The PDK used here is IHP SG13G2 with a modified .lib file: the timing, capacitance and power values were changed, while the .lef, .gds and wire RC files are unchanged. All results below are for the modified .lib, and differ from what the original PDK gives.

$ cat src/rtl/ft_out_mux_pkg.sv
// Shared definitions for the FT2232 async-FIFO interface blocks:
// FSM state encoding, default bus timing and counter sizing helpers.
package ft_out_mux_pkg;

  localparam int unsigned FT_DATA_W          = 8;
  localparam int unsigned FT_SETUP_CYCLES    = 1;
  localparam int unsigned FT_WR_CYCLES       = 2;
  localparam int unsigned FT_RECOVER_CYCLES  = 2;

  typedef enum logic [2:0] {
    ST_IDLE     = 3'd0,
    ST_SETUP    = 3'd1,
    ST_STROBE   = 3'd2,
    ST_RECOVER  = 3'd3,
    ST_WAIT_TXE = 3'd4
  } omux_state_e;

  // Width of a cycle counter able to hold the largest phase length.
  function automatic int unsigned cycle_cnt_w(input int unsigned a,
                                              input int unsigned b,
                                              input int unsigned c);
    int unsigned m;
    m = a;
    if (b > m) m = b;
    if (c > m) m = c;
    return $clog2(m + 1);
  endfunction

  function automatic int unsigned port_idx_w(input int unsigned n);
    return (n > 1) ? $clog2(n) : 1;
  endfunction

endpackage

$ cat src/rtl/ft_out_mux_rr_arbiter.sv
// Round-robin priority select: first requester at or after the pointer,
// wrapping modulo N_PORTS. Purely combinational.
module ft_out_mux_rr_arbiter
  import ft_out_mux_pkg::*;
#(
  parameter int unsigned N_PORTS = 2,
  parameter int unsigned IDX_W   = port_idx_w(N_PORTS)
) (
  input  logic [N_PORTS-1:0] req,
  input  logic [IDX_W-1:0]   ptr,
  output logic [N_PORTS-1:0] grant_c,
  output logic [IDX_W-1:0]   idx_c
);

  logic [IDX_W-1:0] cand;
  logic             found;

  always_comb begin
    grant_c = '0;
    idx_c   = '0;
    cand    = '0;
    found   = 1'b0;
    for (int unsigned i = 0; i < N_PORTS; i++) begin
      cand = IDX_W'((32'(ptr) + i) % N_PORTS);
      if (!found && req[cand]) begin
        found         = 1'b1;
        grant_c[cand] = 1'b1;
        idx_c         = cand;
      end
    end
  end

endmodule

$ cat src/rtl/ft_out_mux.sv
// FT2232 async-FIFO write-side output stage: round-robin arbitration among
// byte-stream requesters and WR# strobe generation with setup/recover timing.
module ft_out_mux
  import ft_out_mux_pkg::*;
#(
  parameter int unsigned N_PORTS        = 2,
  parameter int unsigned SETUP_CYCLES   = FT_SETUP_CYCLES,
  parameter int unsigned WR_CYCLES      = FT_WR_CYCLES,
  parameter int unsigned RECOVER_CYCLES = FT_RECOVER_CYCLES
) (
  input  logic                           clk_i,
  input  logic                           reset_i,
  input  logic [N_PORTS-1:0]             req_i,
  input  logic [FT_DATA_W*N_PORTS-1:0]   data_i,
  output logic [N_PORTS-1:0]             sel_o,
  input  logic                           ft_txe_n_i,
  output logic                           ft_wr_o,
  output logic [FT_DATA_W-1:0]           ft_data_o,
  output logic                           ft_data_oe_o,
  output logic                           busy_o
);

  localparam int unsigned IDX_W = port_idx_w(N_PORTS);
  localparam int unsigned CNT_W = cycle_cnt_w(SETUP_CYCLES, WR_CYCLES, RECOVER_CYCLES);

  localparam logic [CNT_W-1:0] SETUP_LAST = CNT_W'(SETUP_CYCLES - 1);
  localparam logic [CNT_W-1:0] WR_LAST    = CNT_W'(WR_CYCLES - 1);
  localparam logic [CNT_W-1:0] WR_PRE     = CNT_W'(WR_CYCLES - 2);
  localparam logic [CNT_W-1:0] REC_LAST   = CNT_W'(RECOVER_CYCLES - 1);
  localparam logic [IDX_W-1:0] LAST_PORT  = IDX_W'(N_PORTS - 1);

  logic [1:0]           txe_sync;
  logic                 txe_s;
  omux_state_e          state;
  logic [CNT_W-1:0]     cnt;
  logic [IDX_W-1:0]     grant_idx;
  logic [N_PORTS-1:0]   grant_oh;
  logic [IDX_W-1:0]     rr_ptr;
  logic [IDX_W-1:0]     rr_next;
  logic                 grant_req;
  logic [N_PORTS-1:0]   arb_grant_c;
  logic [IDX_W-1:0]     arb_idx_c;
  logic [FT_DATA_W-1:0] port_byte [N_PORTS];

  for (genvar k = 0; k < N_PORTS; k++) begin : g_port_byte
    assign port_byte[k] = data_i[FT_DATA_W*k +: FT_DATA_W];
  end

  assign txe_s     = txe_sync[1];
  assign grant_req = req_i[grant_idx];
  assign rr_next   = (grant_idx == LAST_PORT) ? '0 : grant_idx + IDX_W'(1);

  // TXE# is driven by the FT2232 clock domain; resynchronise before use.
  always_ff @(posedge clk_i or posedge reset_i) begin
    if (reset_i) txe_sync <= 2'b11;
    else         txe_sync <= {txe_sync[0], ft_txe_n_i};
  end

  ft_out_mux_rr_arbiter #(
    .N_PORTS (N_PORTS),
    .IDX_W   (IDX_W)
  ) u_arb (
    .req     (req_i),
    .ptr     (rr_ptr),
    .grant_c (arb_grant_c),
    .idx_c   (arb_idx_c)
  );

  // Byte sequencer; grant stays locked until the owner drops its request.
  always_ff @(posedge clk_i or posedge reset_i) begin
    if (reset_i) begin
      state        <= ST_IDLE;
      cnt          <= '0;
      grant_idx    <= '0;
      grant_oh     <= '0;
      rr_ptr       <= '0;
      sel_o        <= '0;
      ft_wr_o      <= 1'b0;
      ft_data_o    <= '0;
      ft_data_oe_o <= 1'b0;
      busy_o       <= 1'b0;
    end else begin
      sel_o <= '0;
      case (state)
        ST_IDLE: begin
          if ((|req_i) && !txe_s) begin
            grant_idx    <= arb_idx_c;
            grant_oh     <= arb_grant_c;
            ft_data_o    <= port_byte[arb_idx_c];
            ft_data_oe_o <= 1'b1;
            busy_o       <= 1'b1;
            cnt          <= '0;
            state        <= ST_SETUP;
          end
        end
        ST_SETUP: begin
          if (cnt == SETUP_LAST) begin
            cnt     <= '0;
            ft_wr_o <= 1'b1;
            state   <= ST_STROBE;
            if (WR_CYCLES == 1) sel_o <= grant_oh;
          end else begin
            cnt <= cnt + CNT_W'(1);
          end
        end
        ST_STROBE: begin
          if (cnt == WR_LAST) begin
            cnt     <= '0;
            ft_wr_o <= 1'b0;
            state   <= ST_RECOVER;
          end else begin
            cnt <= cnt + CNT_W'(1);
            // sel lands on the final strobe cycle
            if (WR_CYCLES > 1 && cnt == WR_PRE) sel_o <= grant_oh;
          end
        end
        ST_RECOVER: begin
          if (cnt == REC_LAST) begin
            cnt <= '0;
            if (!grant_req) begin
              grant_oh     <= '0;
              ft_data_oe_o <= 1'b0;
              busy_o       <= 1'b0;
              rr_ptr       <= rr_next;
              state        <= ST_IDLE;
            end else if (!txe_s) begin
              ft_data_o <= port_byte[grant_idx];
              state     <= ST_SETUP;
            end else begin
              state <= ST_WAIT_TXE;
            end
          end else begin
            cnt <= cnt + CNT_W'(1);
          end
        end
        ST_WAIT_TXE: begin
          if (!grant_req) begin
            grant_oh     <= '0;
            ft_data_oe_o <= 1'b0;
            busy_o       <= 1'b0;
            rr_ptr       <= rr_next;
            state        <= ST_IDLE;
          end else if (!txe_s) begin
            ft_data_o <= port_byte[grant_idx];
            cnt       <= '0;
            state     <= ST_SETUP;
          end
        end
        default: state <= ST_IDLE;
      endcase
    end
  end

endmodule

$ cat config.mk
export PLATFORM = ihp-sg13g2
export DESIGN_NAME = ft_out_mux
export DESIGN_NICKNAME = d
export VERILOG_FILES = /design/src/rtl/ft_out_mux_pkg.sv /design/src/rtl/ft_out_mux_rr_arbiter.sv /design/src/rtl/ft_out_mux.sv
export SDC_FILE = /design/constraint.sdc
export NUM_CORES = 1
export LEC_CHECK = 0
export BUFFER_PORTS_ARGS = -buffer_cell sg13g2_buf_2
export CORE_MARGIN = 20
export CORE_UTILIZATION = 48
export DETAILED_ROUTE_END_ITERATION = 8
export GPL_ROUTABILITY_DRIVEN = 0
export LIB_FILES = /design/modified/sg13g2_stdcell_typ_1p20V_25C.lib
export PLACE_DENSITY = 0.77
export SETUP_SLACK_MARGIN = 0.15
export SYNTH_ARGS = -nofsm -noshare
export SYNTH_HDL_FRONTEND = slang
export SYNTH_SLANG_ARGS = --single-unit
$ cat constraint.sdc
create_clock -name clk_i -period 2.19 [get_ports clk_i]
set_clock_uncertainty 0.1 [all_clocks]
set_input_delay 0.3285 -clock clk_i [delete_from_list [all_inputs] [get_ports clk_i]]
set_output_delay 0.3285 -clock clk_i [all_outputs]
set_load 0.02 [all_outputs]
$ cat ihp-sg13g2_excerpts/config.mk
# Excerpt of ihp-sg13g2/config.mk
# A value set with ?= is a default, which the design's own settings replace.
export DONT_USE_CELLS += \
sg13g2_lgcp_1 \
sg13g2_sighold \
sg13g2_slgcp_1 \
sg13g2_dfrbp_2
export CORE_MARGIN ?= 17.5
export PLACE_DENSITY ?= 0.65
export MIN_ROUTING_LAYER    ?= Metal2
export MAX_ROUTING_LAYER    ?= Metal5
$ cat ihp-sg13g2_excerpts/tech.lef
# Excerpt of ihp-sg13g2/lef/sg13g2_tech.lef
LAYER Metal2
  TYPE ROUTING ;
  DIRECTION VERTICAL ;
  PITCH 0.48 ;
  WIDTH 0.20 ;
END Metal2
LAYER Metal3
  TYPE ROUTING ;
  DIRECTION HORIZONTAL ;
  PITCH 0.42 ;
  WIDTH 0.20 ;
END Metal3
LAYER Metal4
  TYPE ROUTING ;
  DIRECTION VERTICAL ;
  PITCH 0.48 ;
  WIDTH 0.20 ;
END Metal4
LAYER Metal5
  TYPE ROUTING ;
  DIRECTION HORIZONTAL ;
  PITCH 0.42 ;
  WIDTH 0.20 ;
END Metal5
# Excerpt of ihp-sg13g2/lef/sg13g2_stdcell.lef
SITE CoreSite
  CLASS CORE ;
  SIZE 0.48 BY 3.78 ;
END CoreSite
$ cat ihp-sg13g2_excerpts/setRC.tcl
# Excerpt of ihp-sg13g2/setRC.tcl
# Resistance in kohm and capacitance in pF, per um of wire. Final timing uses extracted values instead.
set_layer_rc -layer Metal2 -resistance 2.53519E-03 -capacitance 1.69121E-04
set_layer_rc -layer Metal3 -resistance 1.54329E-03 -capacitance 1.82832E-04
set_layer_rc -layer Metal4 -resistance 6.31424E-04 -capacitance 1.66454E-04
set_layer_rc -layer Metal5 -resistance 6.84051E-04 -capacitance 8.57431E-05
set_wire_rc -signal -resistance 2.07259E-03 -capacitance 1.73072E-04
set_wire_rc -clock -resistance 2.48603E-03 -capacitance 1.44812E-04
$ cat ihp-sg13g2_excerpts/modified/cells.lib
/* modified .lib (not the original values) */
/* An excerpt, not the whole library; the values are the modified ones that the flow read. Cells:
   for some kinds of gate, the type with the most instances after synthesis (run 1). It also covers
   part of the worst setup path after layout (run 1). Some of that path's arcs have their delay
   table, with only the index points near the path's slews and loads. Of an arc's conditions, only
   those that set its delay on the path are kept. Further tables are examples, with their first few
   index points only. Everything else is left out. */
/* /design/modified/sg13g2_stdcell_typ_1p20V_25C.lib (modified) */
library (sg13g2_stdcell_typ_1p20V_25C) {
  delay_model : table_lookup;
  capacitive_load_unit (1,pf);
  leakage_power_unit : "1pW";
  time_unit : "1ns";
  voltage_unit : "1V";
  nom_voltage : 1.2;
  power_lut_template (POWER_7x7ds1) {
    variable_1 : input_transition_time;
    variable_2 : total_output_net_capacitance;
  }
  lu_table_template (TIMING_DELAY_7x7ds1) {
    variable_1 : input_net_transition;
    variable_2 : total_output_net_capacitance;
  }
  power_lut_template (passive_POWER_7x1ds1) {
    variable_1 : input_transition_time;
  }
  cell (sg13g2_a21oi_1) {
    area : 9.072;
    cell_leakage_power : 264.442;
    pin (Y) {
      direction : "output";
      function : "!((A1*A2)+B1)";
    }
    pin (A1) {
      direction : "input";
      capacitance : 0.00250155;
    }
    pin (A2) {
      direction : "input";
      capacitance : 0.00253108;
    }
    pin (B1) {
      direction : "input";
      capacitance : 0.00238898;
    }
  }
  cell (sg13g2_a22oi_1) {
    area : 10.8486;
    pin (Y) {
      direction : "output";
      function : "!((A1*A2)+(B1*B2))";
      timing () {
        related_pin : "B1";
        timing_sense : negative_unate;
        timing_type : combinational;
        when : "(A1 * !A2)";
        cell_fall (TIMING_DELAY_7x7ds1) {
          index_1 ("0.0186, 0.0966");
          index_2 ("0.001, 0.0234");
          values ( \
            "0.0813293, 0.274323", \
            "0.134703, 0.351434" \
          );
        }
      }
    }
    pin (A1) {
      direction : "input";
      capacitance : 0.002576;
    }
    pin (A2) {
      direction : "input";
      capacitance : 0.00256942;
    }
    pin (B1) {
      direction : "input";
      capacitance : 0.00252143;
    }
    pin (B2) {
      direction : "input";
      capacitance : 0.00250277;
    }
  }
  cell (sg13g2_and2_1) {
    area : 9.072;
    cell_leakage_power : 383.932;
    pin (X) {
      direction : "output";
      function : "(A*B)";
      timing () {
        related_pin : "A";
        timing_sense : positive_unate;
        timing_type : combinational;
        cell_rise (TIMING_DELAY_7x7ds1) {
          index_1 ("0.0186, 0.0966, 0.174");
          index_2 ("0.001, 0.0234");
          values ( \
            "0.137899, 0.280971", \
            "0.204853, 0.34995", \
            "0.248791, 0.395606" \
          );
        }
      }
    }
    pin (A) {
      direction : "input";
      capacitance : 0.00190692;
    }
    pin (B) {
      direction : "input";
      capacitance : 0.00190209;
    }
  }
  cell (sg13g2_buf_8) {
    area : 23.5872;
    cell_leakage_power : 1032.11;
    pin (X) {
      direction : "output";
      function : "A";
      timing () {
        related_pin : "A";
        timing_sense : positive_unate;
        timing_type : combinational;
        cell_rise (TIMING_DELAY_7x7ds1) {
          index_1 ("0.0186, 0.0966, 0.174");
          index_2 ("0.001, 0.1872");
          values ( \
            "0.075425, 0.17376", \
            "0.126466, 0.226388", \
            "0.159673, 0.262246" \
          );
        }
      }
    }
    pin (A) {
      direction : "input";
      capacitance : 0.00642433;
    }
  }
  cell (sg13g2_dfrbpq_1) {
    area : 48.9888;
    cell_leakage_power : 954.665;
    pin (Q) {
      direction : "output";
      function : "IQ";
    }
    pin (CLK) {
      direction : "input";
      capacitance : 0.00310204;
      internal_power () {
        rise_power (passive_POWER_7x1ds1) {
          index_1 ("0.0186, 0.0966");
          values ( \
            "0.0216517, 0.0208946" \
          );
        }
      }
    }
    pin (D) {
      direction : "input";
      capacitance : 0.00158997;
    }
    pin (RESET_B) {
      direction : "input";
      capacitance : 0.00569706;
    }
    ff (IQ,IQN) {
      clear : "RESET_B'";
      clocked_on : "CLK";
      next_state : "D";
    }
  }
  cell (sg13g2_dfrbpq_2) {
    area : 50.8032;
    pin (Q) {
      direction : "output";
      function : "IQ";
      timing () {
        related_pin : "CLK";
        timing_sense : non_unate;
        timing_type : rising_edge;
        cell_rise (TIMING_DELAY_7x7ds1) {
          index_1 ("0.0186, 0.0966, 0.174");
          index_2 ("0.001, 0.0468, 0.078");
          values ( \
            "0.226097, 0.322981, 0.381785", \
            "0.276788, 0.37366, 0.43242", \
            "0.311465, 0.408316, 0.46702" \
          );
        }
      }
    }
    pin (CLK) {
      direction : "input";
      capacitance : 0.00311255;
    }
    pin (D) {
      direction : "input";
      capacitance : 0.00159407;
    }
    pin (RESET_B) {
      direction : "input";
      capacitance : 0.00574641;
    }
    ff (IQ,IQN) {
      clear : "RESET_B'";
      clocked_on : "CLK";
      next_state : "D";
    }
  }
  cell (sg13g2_inv_1) {
    area : 5.4432;
    cell_leakage_power : 89.4645;
    pin (Y) {
      direction : "output";
      function : "!(A)";
      timing () {
        related_pin : "A";
        timing_sense : negative_unate;
        timing_type : combinational;
        cell_rise (TIMING_DELAY_7x7ds1) {
          index_1 ("0.0186, 0.0966");
          index_2 ("0.001, 0.0234");
          values ( \
            "0.0304358, 0.125647", \
            "0.0589534, 0.188521" \
          );
        }
      }
    }
    pin (A) {
      direction : "input";
      capacitance : 0.00215059;
    }
  }
  cell (sg13g2_mux2_1) {
    area : 18.144;
    cell_leakage_power : 477.898;
    pin (X) {
      direction : "output";
      function : "(!S*A0)+(S*A1)";
      timing () {
        related_pin : "A0";
        timing_sense : positive_unate;
        timing_type : combinational;
        cell_fall (TIMING_DELAY_7x7ds1) {
          index_1 ("0.0186, 0.0966");
          index_2 ("0.001, 0.0234");
          values ( \
            "0.181737, 0.320922", \
            "0.240824, 0.382048" \
          );
        }
      }
      timing () {
        related_pin : "S";
        timing_sense : negative_unate;
        timing_type : combinational;
        when : "(A0 * !A1)";
        cell_rise (TIMING_DELAY_7x7ds1) {
          index_1 ("0.0966, 0.174");
          index_2 ("0.001, 0.0234, 0.039");
          values ( \
            "0.278374, 0.408051, 0.489764", \
            "0.317102, 0.44673, 0.528296" \
          );
        }
        cell_fall (TIMING_DELAY_7x7ds1) {
          index_1 ("0.0186, 0.0966, 0.174");
          index_2 ("0.001, 0.0234");
          values ( \
            "0.259195, 0.382759", \
            "0.321625, 0.445054", \
            "0.361407, 0.484616" \
          );
        }
      }
      internal_power () {
        related_pin : "S";
        rise_power (POWER_7x7ds1) {
          index_1 ("0.0186, 0.0966, 0.174");
          index_2 ("0.001, 0.0234");
          values ( \
            "0.0182443, 0.0190093", \
            "0.0180607, 0.0187869", \
            "0.017998, 0.0185819" \
          );
        }
      }
    }
    pin (A0) {
      direction : "input";
      capacitance : 0.00319763;
    }
    pin (A1) {
      direction : "input";
      capacitance : 0.0033173;
    }
    pin (S) {
      direction : "input";
      capacitance : 0.00580786;
    }
  }
  cell (sg13g2_nand2_1) {
    area : 7.2576;
    cell_leakage_power : 172.241;
    pin (Y) {
      direction : "output";
      function : "!(A*B)";
      timing () {
        related_pin : "A";
        timing_sense : negative_unate;
        timing_type : combinational;
        cell_rise (TIMING_DELAY_7x7ds1) {
          index_1 ("0.0186, 0.0966, 0.174");
          index_2 ("0.001, 0.0234, 0.039");
          values ( \
            "0.0393021, 0.150268, 0.225066", \
            "0.0756107, 0.224057, 0.301523", \
            "0.0937302, 0.282523, 0.369241" \
          );
        }
      }
    }
    pin (A) {
      direction : "input";
      capacitance : 0.00288593;
    }
    pin (B) {
      direction : "input";
      capacitance : 0.00297812;
    }
  }
  cell (sg13g2_nor2b_2) {
    area : 12.7008;
    pin (Y) {
      direction : "output";
      function : "!(A+!B_N)";
      timing () {
        related_pin : "B_N";
        timing_sense : positive_unate;
        timing_type : combinational;
        cell_rise (TIMING_DELAY_7x7ds1) {
          index_1 ("0.0186, 0.0966, 0.174");
          index_2 ("0.001, 0.0468");
          values ( \
            "0.142189, 0.387307", \
            "0.211017, 0.45635", \
            "0.256712, 0.50348" \
          );
        }
      }
    }
    pin (A) {
      direction : "input";
      capacitance : 0.00510449;
    }
    pin (B_N) {
      direction : "input";
      capacitance : 0.00241242;
    }
  }
  cell (sg13g2_nor3_1) {
    area : 9.072;
    cell_leakage_power : 176.856;
    pin (Y) {
      direction : "output";
      function : "!(A+B+C)";
    }
    pin (A) {
      direction : "input";
      capacitance : 0.00270988;
    }
    pin (B) {
      direction : "input";
      capacitance : 0.00272003;
    }
    pin (C) {
      direction : "input";
      capacitance : 0.00260888;
    }
  }
  cell (sg13g2_o21ai_1) {
    area : 9.072;
    cell_leakage_power : 245.682;
    pin (Y) {
      direction : "output";
      function : "!((A1+A2)*B1)";
      timing () {
        related_pin : "A1";
        timing_sense : negative_unate;
        timing_type : combinational;
        cell_rise (TIMING_DELAY_7x7ds1) {
          index_1 ("0.0186, 0.0966");
          index_2 ("0.001, 0.0234, 0.039");
          values ( \
            "0.0855571, 0.286243, 0.42366", \
            "0.122046, 0.327721, 0.4655" \
          );
        }
      }
      internal_power () {
        related_pin : "B1";
        rise_power (POWER_7x7ds1) {
          index_1 ("0.0186, 0.0966, 0.174");
          index_2 ("0.001, 0.0234");
          values ( \
            "0.0019678, 0.00256453", \
            "0.00178959, 0.00229028", \
            "0.00196188, 0.0021222" \
          );
        }
      }
    }
    pin (A1) {
      direction : "input";
      capacitance : 0.00289953;
    }
    pin (A2) {
      direction : "input";
      capacitance : 0.00287292;
    }
    pin (B1) {
      direction : "input";
      capacitance : 0.00276028;
    }
  }
}
(results with the modified .lib)
**Use of the excerpt's cells after synthesis (run 1)**

Instances and area:

| cell | number | area (µm²) |
|---|---|---|
| dfrbpq_1 | 24 | 1175.7 |
| mux2_1 | 18 | 326.6 |
| o21ai_1 | 17 | 154.2 |
| inv_1 | 9 | 49.0 |
| a21oi_1 | 8 | 72.6 |
| nand2_1 | 8 | 58.1 |
| and2_1 | 6 | 54.4 |
| nor3_1 | 6 | 54.4 |
| buf_8 | 4 | 94.3 |
| a22oi_1 | 3 | 32.5 |
| nor2b_2 | 1 | 12.7 |
| other types (13) | 23 | 259.5 |
| all cells | 127 | 2344.1 |

**Slew, load and delay along the final worst setup path (run 1)**

Extracted parasitics: loads include the wires, and delays are computed at the effective capacitance, not at the whole load.

- Path kind: register -> register
- Launch clock arrival: 0.2606 ns

Arcs:

| cell | timing arc | edge in and out | wire delay to the input (ns) | input transition (ns) | load (pF) | arc delay (ns) |
|---|---|---|---|---|---|---|
| dfrbpq_2 | CLK -> Q | rise -> rise | 0.0000 | 0.0639 | 0.0180 | 0.2914 |
| nor2b_2 | B_N -> Y | rise -> rise | 0.0003 | 0.0663 | 0.0064 | 0.2129 |
| a22oi_1 | B1 -> Y | rise -> fall | 0.0000 | 0.0933 | 0.0080 | 0.1994 |
| mux2_1 | S -> X | fall -> rise | 0.0001 | 0.1621 | 0.0149 | 0.3914 |
| buf_8 | A -> X | rise -> rise | 0.0001 | 0.1439 | 0.0367 | 0.1661 |
| mux2_1 | S -> X | rise -> fall | 0.0001 | 0.0487 | 0.0073 | 0.3180 |
| mux2_1 | A0 -> X | fall -> fall | 0.0001 | 0.0858 | 0.0032 | 0.2464 |

- Data arrival time: 2.0872 ns
- Required time: 2.1891 ns
- Slack: 0.1019 ns

(results with the modified .lib)
==> run metrics, run 1 <==
CTS root buf=buf_4; Initial Utilization=52.4%; crit-path max FO=5; max_slew headroom=83.7%; Via-to-Cell Ratio=5.87; dpl cells=171; syn nets=148; LEAKAGE=210 nW; H-Tree Depth=2; Setup CP Type=flop to flop; switching share of power=17.3%; CTS tree=built; first-pass GRT wire length=7.03 mm; worst hold margin=0.115 ns; largest family of logic cells by synthesized area=simple AND/OR/NAND/NOR gates; final worst-path cycle share=95.3%; core area=4470 um^2; clock power share=7.5%; power per cell area=973 nW/um^2; DP Wirelength=3.60 mm; post-synthesis mux area share=13.9%; Compound-Gate Fraction of Synth Area=12.2%; Worst-Skew Late Latency=0.26 ns; area leader, netlist=dfrbpq_1; max_cap viols=0; I/O pin count=34; Worst Hold Class=input port to flop; RSZ-0062 raised after global routing=yes; row cnt=17; simple-gate share of the synthesized area=14.9%; final worst path period need=2.09 ns; ant diodes=0; Reg power frac=61.5%; vias in the first global route=1115; PortBufs=33; n_taps=0; Synth Register Bits=24; Die Area=12100 um^2; Detailed Route WL=4.43 mm; most frequent cells in the layout=buf_2, dfrbpq_1, mux2_1, o21ai_1, buf_1; status=complete, no violations; die height=110 um; Final Max Tran Viols=0; area grow syn2layout=17.6%; nets=201; XOR/XNOR Fraction of Synth Area=0%; initial antenna violation count=0; commonest non-fill, non-tap cell in the layout=buf_2; Area contributors post-synth=dfrbpq_1, mux2_1, o21ai_1; clock sink count=24; fmax=0.479 GHz; Crit path required time=2.19 ns; combinational power share=31.0%; total track usage=5.29%; post-synth top area share=50.2%; fin cells=178; Sw Pwr=0.000464 W; total grt overflow=0; Clock transition at path regs=0.06 ns; Avg Synthesized Cell Area=18.5 um^2; worst vdd ir=0.00846 V; Pint=0.00222 W; share of layout cells above drive strength 1=28.1%; Worst setup EP type=flop; fillers=241; iteration count of the initial detailed-routing pass=4; CTS max path bufs=2; Worst Setup Start Kind=flop; Cell variety after synth=24; Synth Warn #=1; initial DRC count=68; Hold Vio Cnt, Final=0; Detail Route Antenna Nets=0; Setup TNS=0 ns; wire length per cell=24.9 um; Setup violations, final=0; CTS Buf Count=5; largest net degree at the start of global routing=9; max-fanout violation count=0; Residual DRC=0; Die W=110 um; Post-CTS Hold Fix Bufs=0; Post-Syn Area=2340 um^2; worst slew pin tran=0.408 ns; sequential share of the synthesized area=50.2%; Data arrival, critical path=2.09 ns; vias=1045; cell count after synthesis=127
-- metal layers --
layer   vias to the layer above  GRT usage [%]  routed length (um)
Metal5                        -              0                   0
Metal4                        0              0                  51
Metal3                       13           7.12                1620
Metal2                      475           15.1                2760
Metal1                      557              -                   -
-- final cells by class --
cell class | instances | area (um^2) | area share [%]
clock buffer | 5 | 72.6 | 2.63
inverter | 9 | 49.0 | 1.78
multi-input combinational | 87 | 971 | 35.2
sequential | 24 | 1180 | 42.8
timing repair buffer | 53 | 486 | 17.6
-- cells in the mapped netlist, drive strengths merged --
| cell | instances |
|---|---|
| nand2 | 9 |
| buf | 7 |
| nor2b | 6 |
| o21ai | 17 |
| a21o | 1 |
| nand3b | 1 |
| nor4 | 2 |
| a22oi | 3 |
| nor2 | 3 |
| dfrbpq | 24 |
| and2 | 6 |
| nand3 | 1 |
| mux2 | 18 |
| inv | 9 |
| nand2b | 5 |
| nor3 | 6 |
| a21oi | 9 |
-- cell families after synthesis --
logic type             count (synthesis)
DFF                                   24
muxes                                 18
buffers and inverters                 16
and+or+nand+nor                       39
AOI/OAI and AO/OA                     30
-- final timing paths --
kind                                endpoint  slack, ns         from  cells after the start
worst max-delay path            ft_data_o[6]       0.10     state[1]                      6
worst min-delay path             txe_sync[0]       0.12   ft_txe_n_i                      2
worst max register to register  ft_data_o[6]       0.10     state[1]                      6
worst min register to register   txe_sync[1]       0.19  txe_sync[0]                      0
max in group asynchronous       ft_data_oe_o       1.19      reset_i                      3
min in group asynchronous          grant_idx       0.34      reset_i                      2
-- power groups by stage --
stage	Combinational [W]	Sequential, W	Clock, W
6_report	0.000832	0.00165	0.000200
4_1_cts	0.000811	0.00165	0.000207
5_1_grt	0.000890	0.00166	0.000220
3_5_place_dp	0.000773	0.00167	0
2_1_floorplan	0.000616	0.00171	0
3_3_place_gp	0.000754	0.00166	0
-- critical path: stages (launching register included) --
cell and delay, ns:
dfrbpq_2 0.29, nor2b_2 0.21, a22oi_1 0.20, mux2_1 0.39, buf_8 0.17, mux2_1 0.32, mux2_1 0.25
-- sequential cells by signal, indices dropped and copies added (netlist names) --
name	count
grant_oh	2
busy_o	1
grant_idx	1
state	3
txe_sync	2
cnt	2
sel_o	2
ft_data_o	8
rr_ptr	1
ft_data_oe_o	1
ft_wr_o	1
-- repair_timing --
| action | in CTS | in global routing |
|---|---|---|
| setup buffers | 2 | 0 |
| endpoints found under the setup margin | 8 | 10 |
| gates resized for setup | 7 | 4 |
| pin swaps | 1 | 1 |
-- through the flow --
step                      utilization, %  worst slack [ns]  total power [W]  area (um^2)
final                               61.7             0.102          0.00268         2760
after global routing                61.7           0.00594          0.00277         2760
after CTS                           61.1             0.112          0.00267         2730
after detailed placement            58.6           -0.0648          0.00244         2620
after global placement              58.6            0.0934          0.00241         2620
after floorplan                        -             0.151          0.00232         2340
No activity file was read; power rests on OpenSTA's default activity.
==> run 2, diff against run 1 <==
CORE_UTILIZATION = 58   (was 48)
PLACE_DENSITY = 0.88   (was 0.77)
clock period = 2.5 ns   (was 2.19 ns; I/O delays follow)
(results with the modified .lib)
==> run metrics, run 2 (synthesized netlist as in run 1, its figures left out) <==
status=complete, no violations; utilization after layout=69.6% (+7.9 points); PortBufs=33 (unchanged); worst vdd ir=0.00661 V (-22%); DP Wirelength=3.40 mm (-5.4%); Via-to-Cell Ratio=6.16 (+4.9%); CTS root buf=buf_2; core area=3830 um^2 (-14%); Data arrival, critical path=2.23 ns (+0.14 ns); Worst-Skew Late Latency=0.28 ns (+0.02 ns); CTS tree=built; LEAKAGE=157 nW (-25%); power per cell area=846 nW/um^2 (-13%); largest reg by FF count=ft_data_o; largest registers=ft_data_o: 8 flops, state: 3 flops; Worst Setup Start Kind=flop; area grow syn2layout=13.7%; Clock transition at path regs=0.09 ns (+0.03 ns); Setup CP Type=flop to flop; Die Area=10700 um^2 (-11%); largest net degree at the start of global routing=9 (unchanged); worst slew pin tran=0.443 ns (+0.0351 ns); RSZ-0062 raised after global routing=no; total track usage=5.94% (+0.64 points); Tot Pwr=0.00226 W (-16%); H-Tree Depth=2 (unchanged); initial DRC count=121 (+78%); ant diodes=0 (unchanged); Detail Route Antenna Nets=0 (unchanged); Pint=0.00185 W (-16%); Setup TNS=0 ns (unchanged); max-fanout violation count=0 (unchanged); Reg power frac=63.9% (+2.4 points); die height=104 um (-5.7%); Final Worst Setup Slack=0.289 ns (+0.187 ns); row cnt=16 (-1); n_taps=0 (unchanged); clock power share=5.8% (-1.7 points); Residual DRC=0 (unchanged); CTS Buf Count=5 (unchanged); first-pass GRT wire length=6.85 mm (-2.5%); most frequent cells in the layout=buf_2, dfrbpq_1, o21ai_1, mux2_1, buf_1; wire length per cell=24.6 um (-1.0%); vias=1078 (+3.2%); crit-path max FO=8 (+3); total grt overflow=0 (unchanged); nets=198 (-1.5%); iteration count of the initial detailed-routing pass=4 (unchanged); Setup violations, final=0 (unchanged); Placement Setup Slack=0.00160 ns (+0.0664 ns); Worst Hold Class=input port to flop; final worst path period need=2.21 ns (+0.123 ns); max reg flops=8 (unchanged); Sw Pwr=0.000402 W (-13%); Worst setup EP type=flop; initial antenna violation count=0 (unchanged); final worst-path cycle share=88.5% (-6.9 points); max_slew headroom=82.3% (-1.4 points); fmax=0.452 GHz (-5.6%); switching share of power=17.8% (+0.55 points); Final Max Tran Viols=0 (unchanged); Post-CTS Hold Fix Bufs=0 (unchanged); commonest non-fill, non-tap cell in the layout=buf_2; max_cap viols=0 (unchanged); Initial Utilization=61.2% (+8.8 points); CTS max path bufs=2 (unchanged); Crit path required time=2.52 ns (+0.33 ns); vias in the first global route=1057 (-5.2%); combinational power share=30.4% (-0.6 points); Hold Vio Cnt, Final=0 (unchanged); Die W=104 um (-5.7%); Detailed Route WL=4.31 mm (-2.7%); clock sink count=24 (unchanged); share of layout cells above drive strength 1=26.9% (-1.2 points); I/O pin count=34 (unchanged)
[run 2: changes by cell type in the layout (fill, tap and decap cells not counted), sizes merged]
cell | before | now
buf | 58 | 55
[run 2: layout make-up]
cell class                 instances  area, um^2
timing repair buffer              50         426
inverter                           9        49.0
sequential                        24        1180
clock buffer                       5        45.4
fill                             175        1170
multi-input combinational         87         965
[run 2: critical path, stage by stage, from the launching register on]
cell      delay (ns)
dfrbpq_2        0.31
buf_1           0.12
nor2_2          0.07
a22oi_1         0.27
mux2_2          0.60
mux2_1          0.35
mux2_1          0.24
[run 2: worst paths after layout]
kind	end	cells after the start	slack [ns]	startpoint
worst max-delay path	ft_data_o[5]	6	0.29	state[1]
worst min-delay path	txe_sync[0]	2	0.15	ft_txe_n_i
min in group asynchronous	ft_data_o[6]	2	0.42	reset_i
worst min register to register	txe_sync[1]	0	0.19	txe_sync[0]
worst max register to register	ft_data_o[5]	6	0.29	state[1]
max in group asynchronous	sel_o[0]	3	1.42	reset_i
[run 2: through the flow]
step | instances | hold WS [ns] | area [um^2]
after floorplan | 127 | 0.151 | 2340
after global placement | 164 | 0.160 | 2570
after detailed placement | 164 | 0.160 | 2570
after CTS | 172 | 0.144 | 2640
after global routing | 175 | 0.115 | 2670
final | 175 | 0.146 | 2670
[run 2: timing repair]
item | 4_1_cts | 5_1_grt
setup endpoints to repair | 8 | 8
gates resized for setup | 1 | 2
setup buffers | 3 | 3
endpoints found under the hold margin | 0 | 0
pin swaps | 1 | 1
[run 2: power by group through the flow]
stage	registers, W	logic, W	clock network (W)
floorplan	0.00150	0.000539	0
global placement	0.00146	0.000642	0
detailed placement	0.00147	0.000666	0
CTS	0.00144	0.000671	0.000132
global route	0.00145	0.000738	0.000146
finish	0.00144	0.000685	0.000130
[run 2: metal layers]
metal / global-route usage, % / vias to the layer above / wire length, um
Metal5: 0 / - / 12
Metal4: 0 / 2 / 259
Metal3: 8.04 / 48 / 1660
Metal2: 16.9 / 478 / 2380
Metal1: - / 550 / -
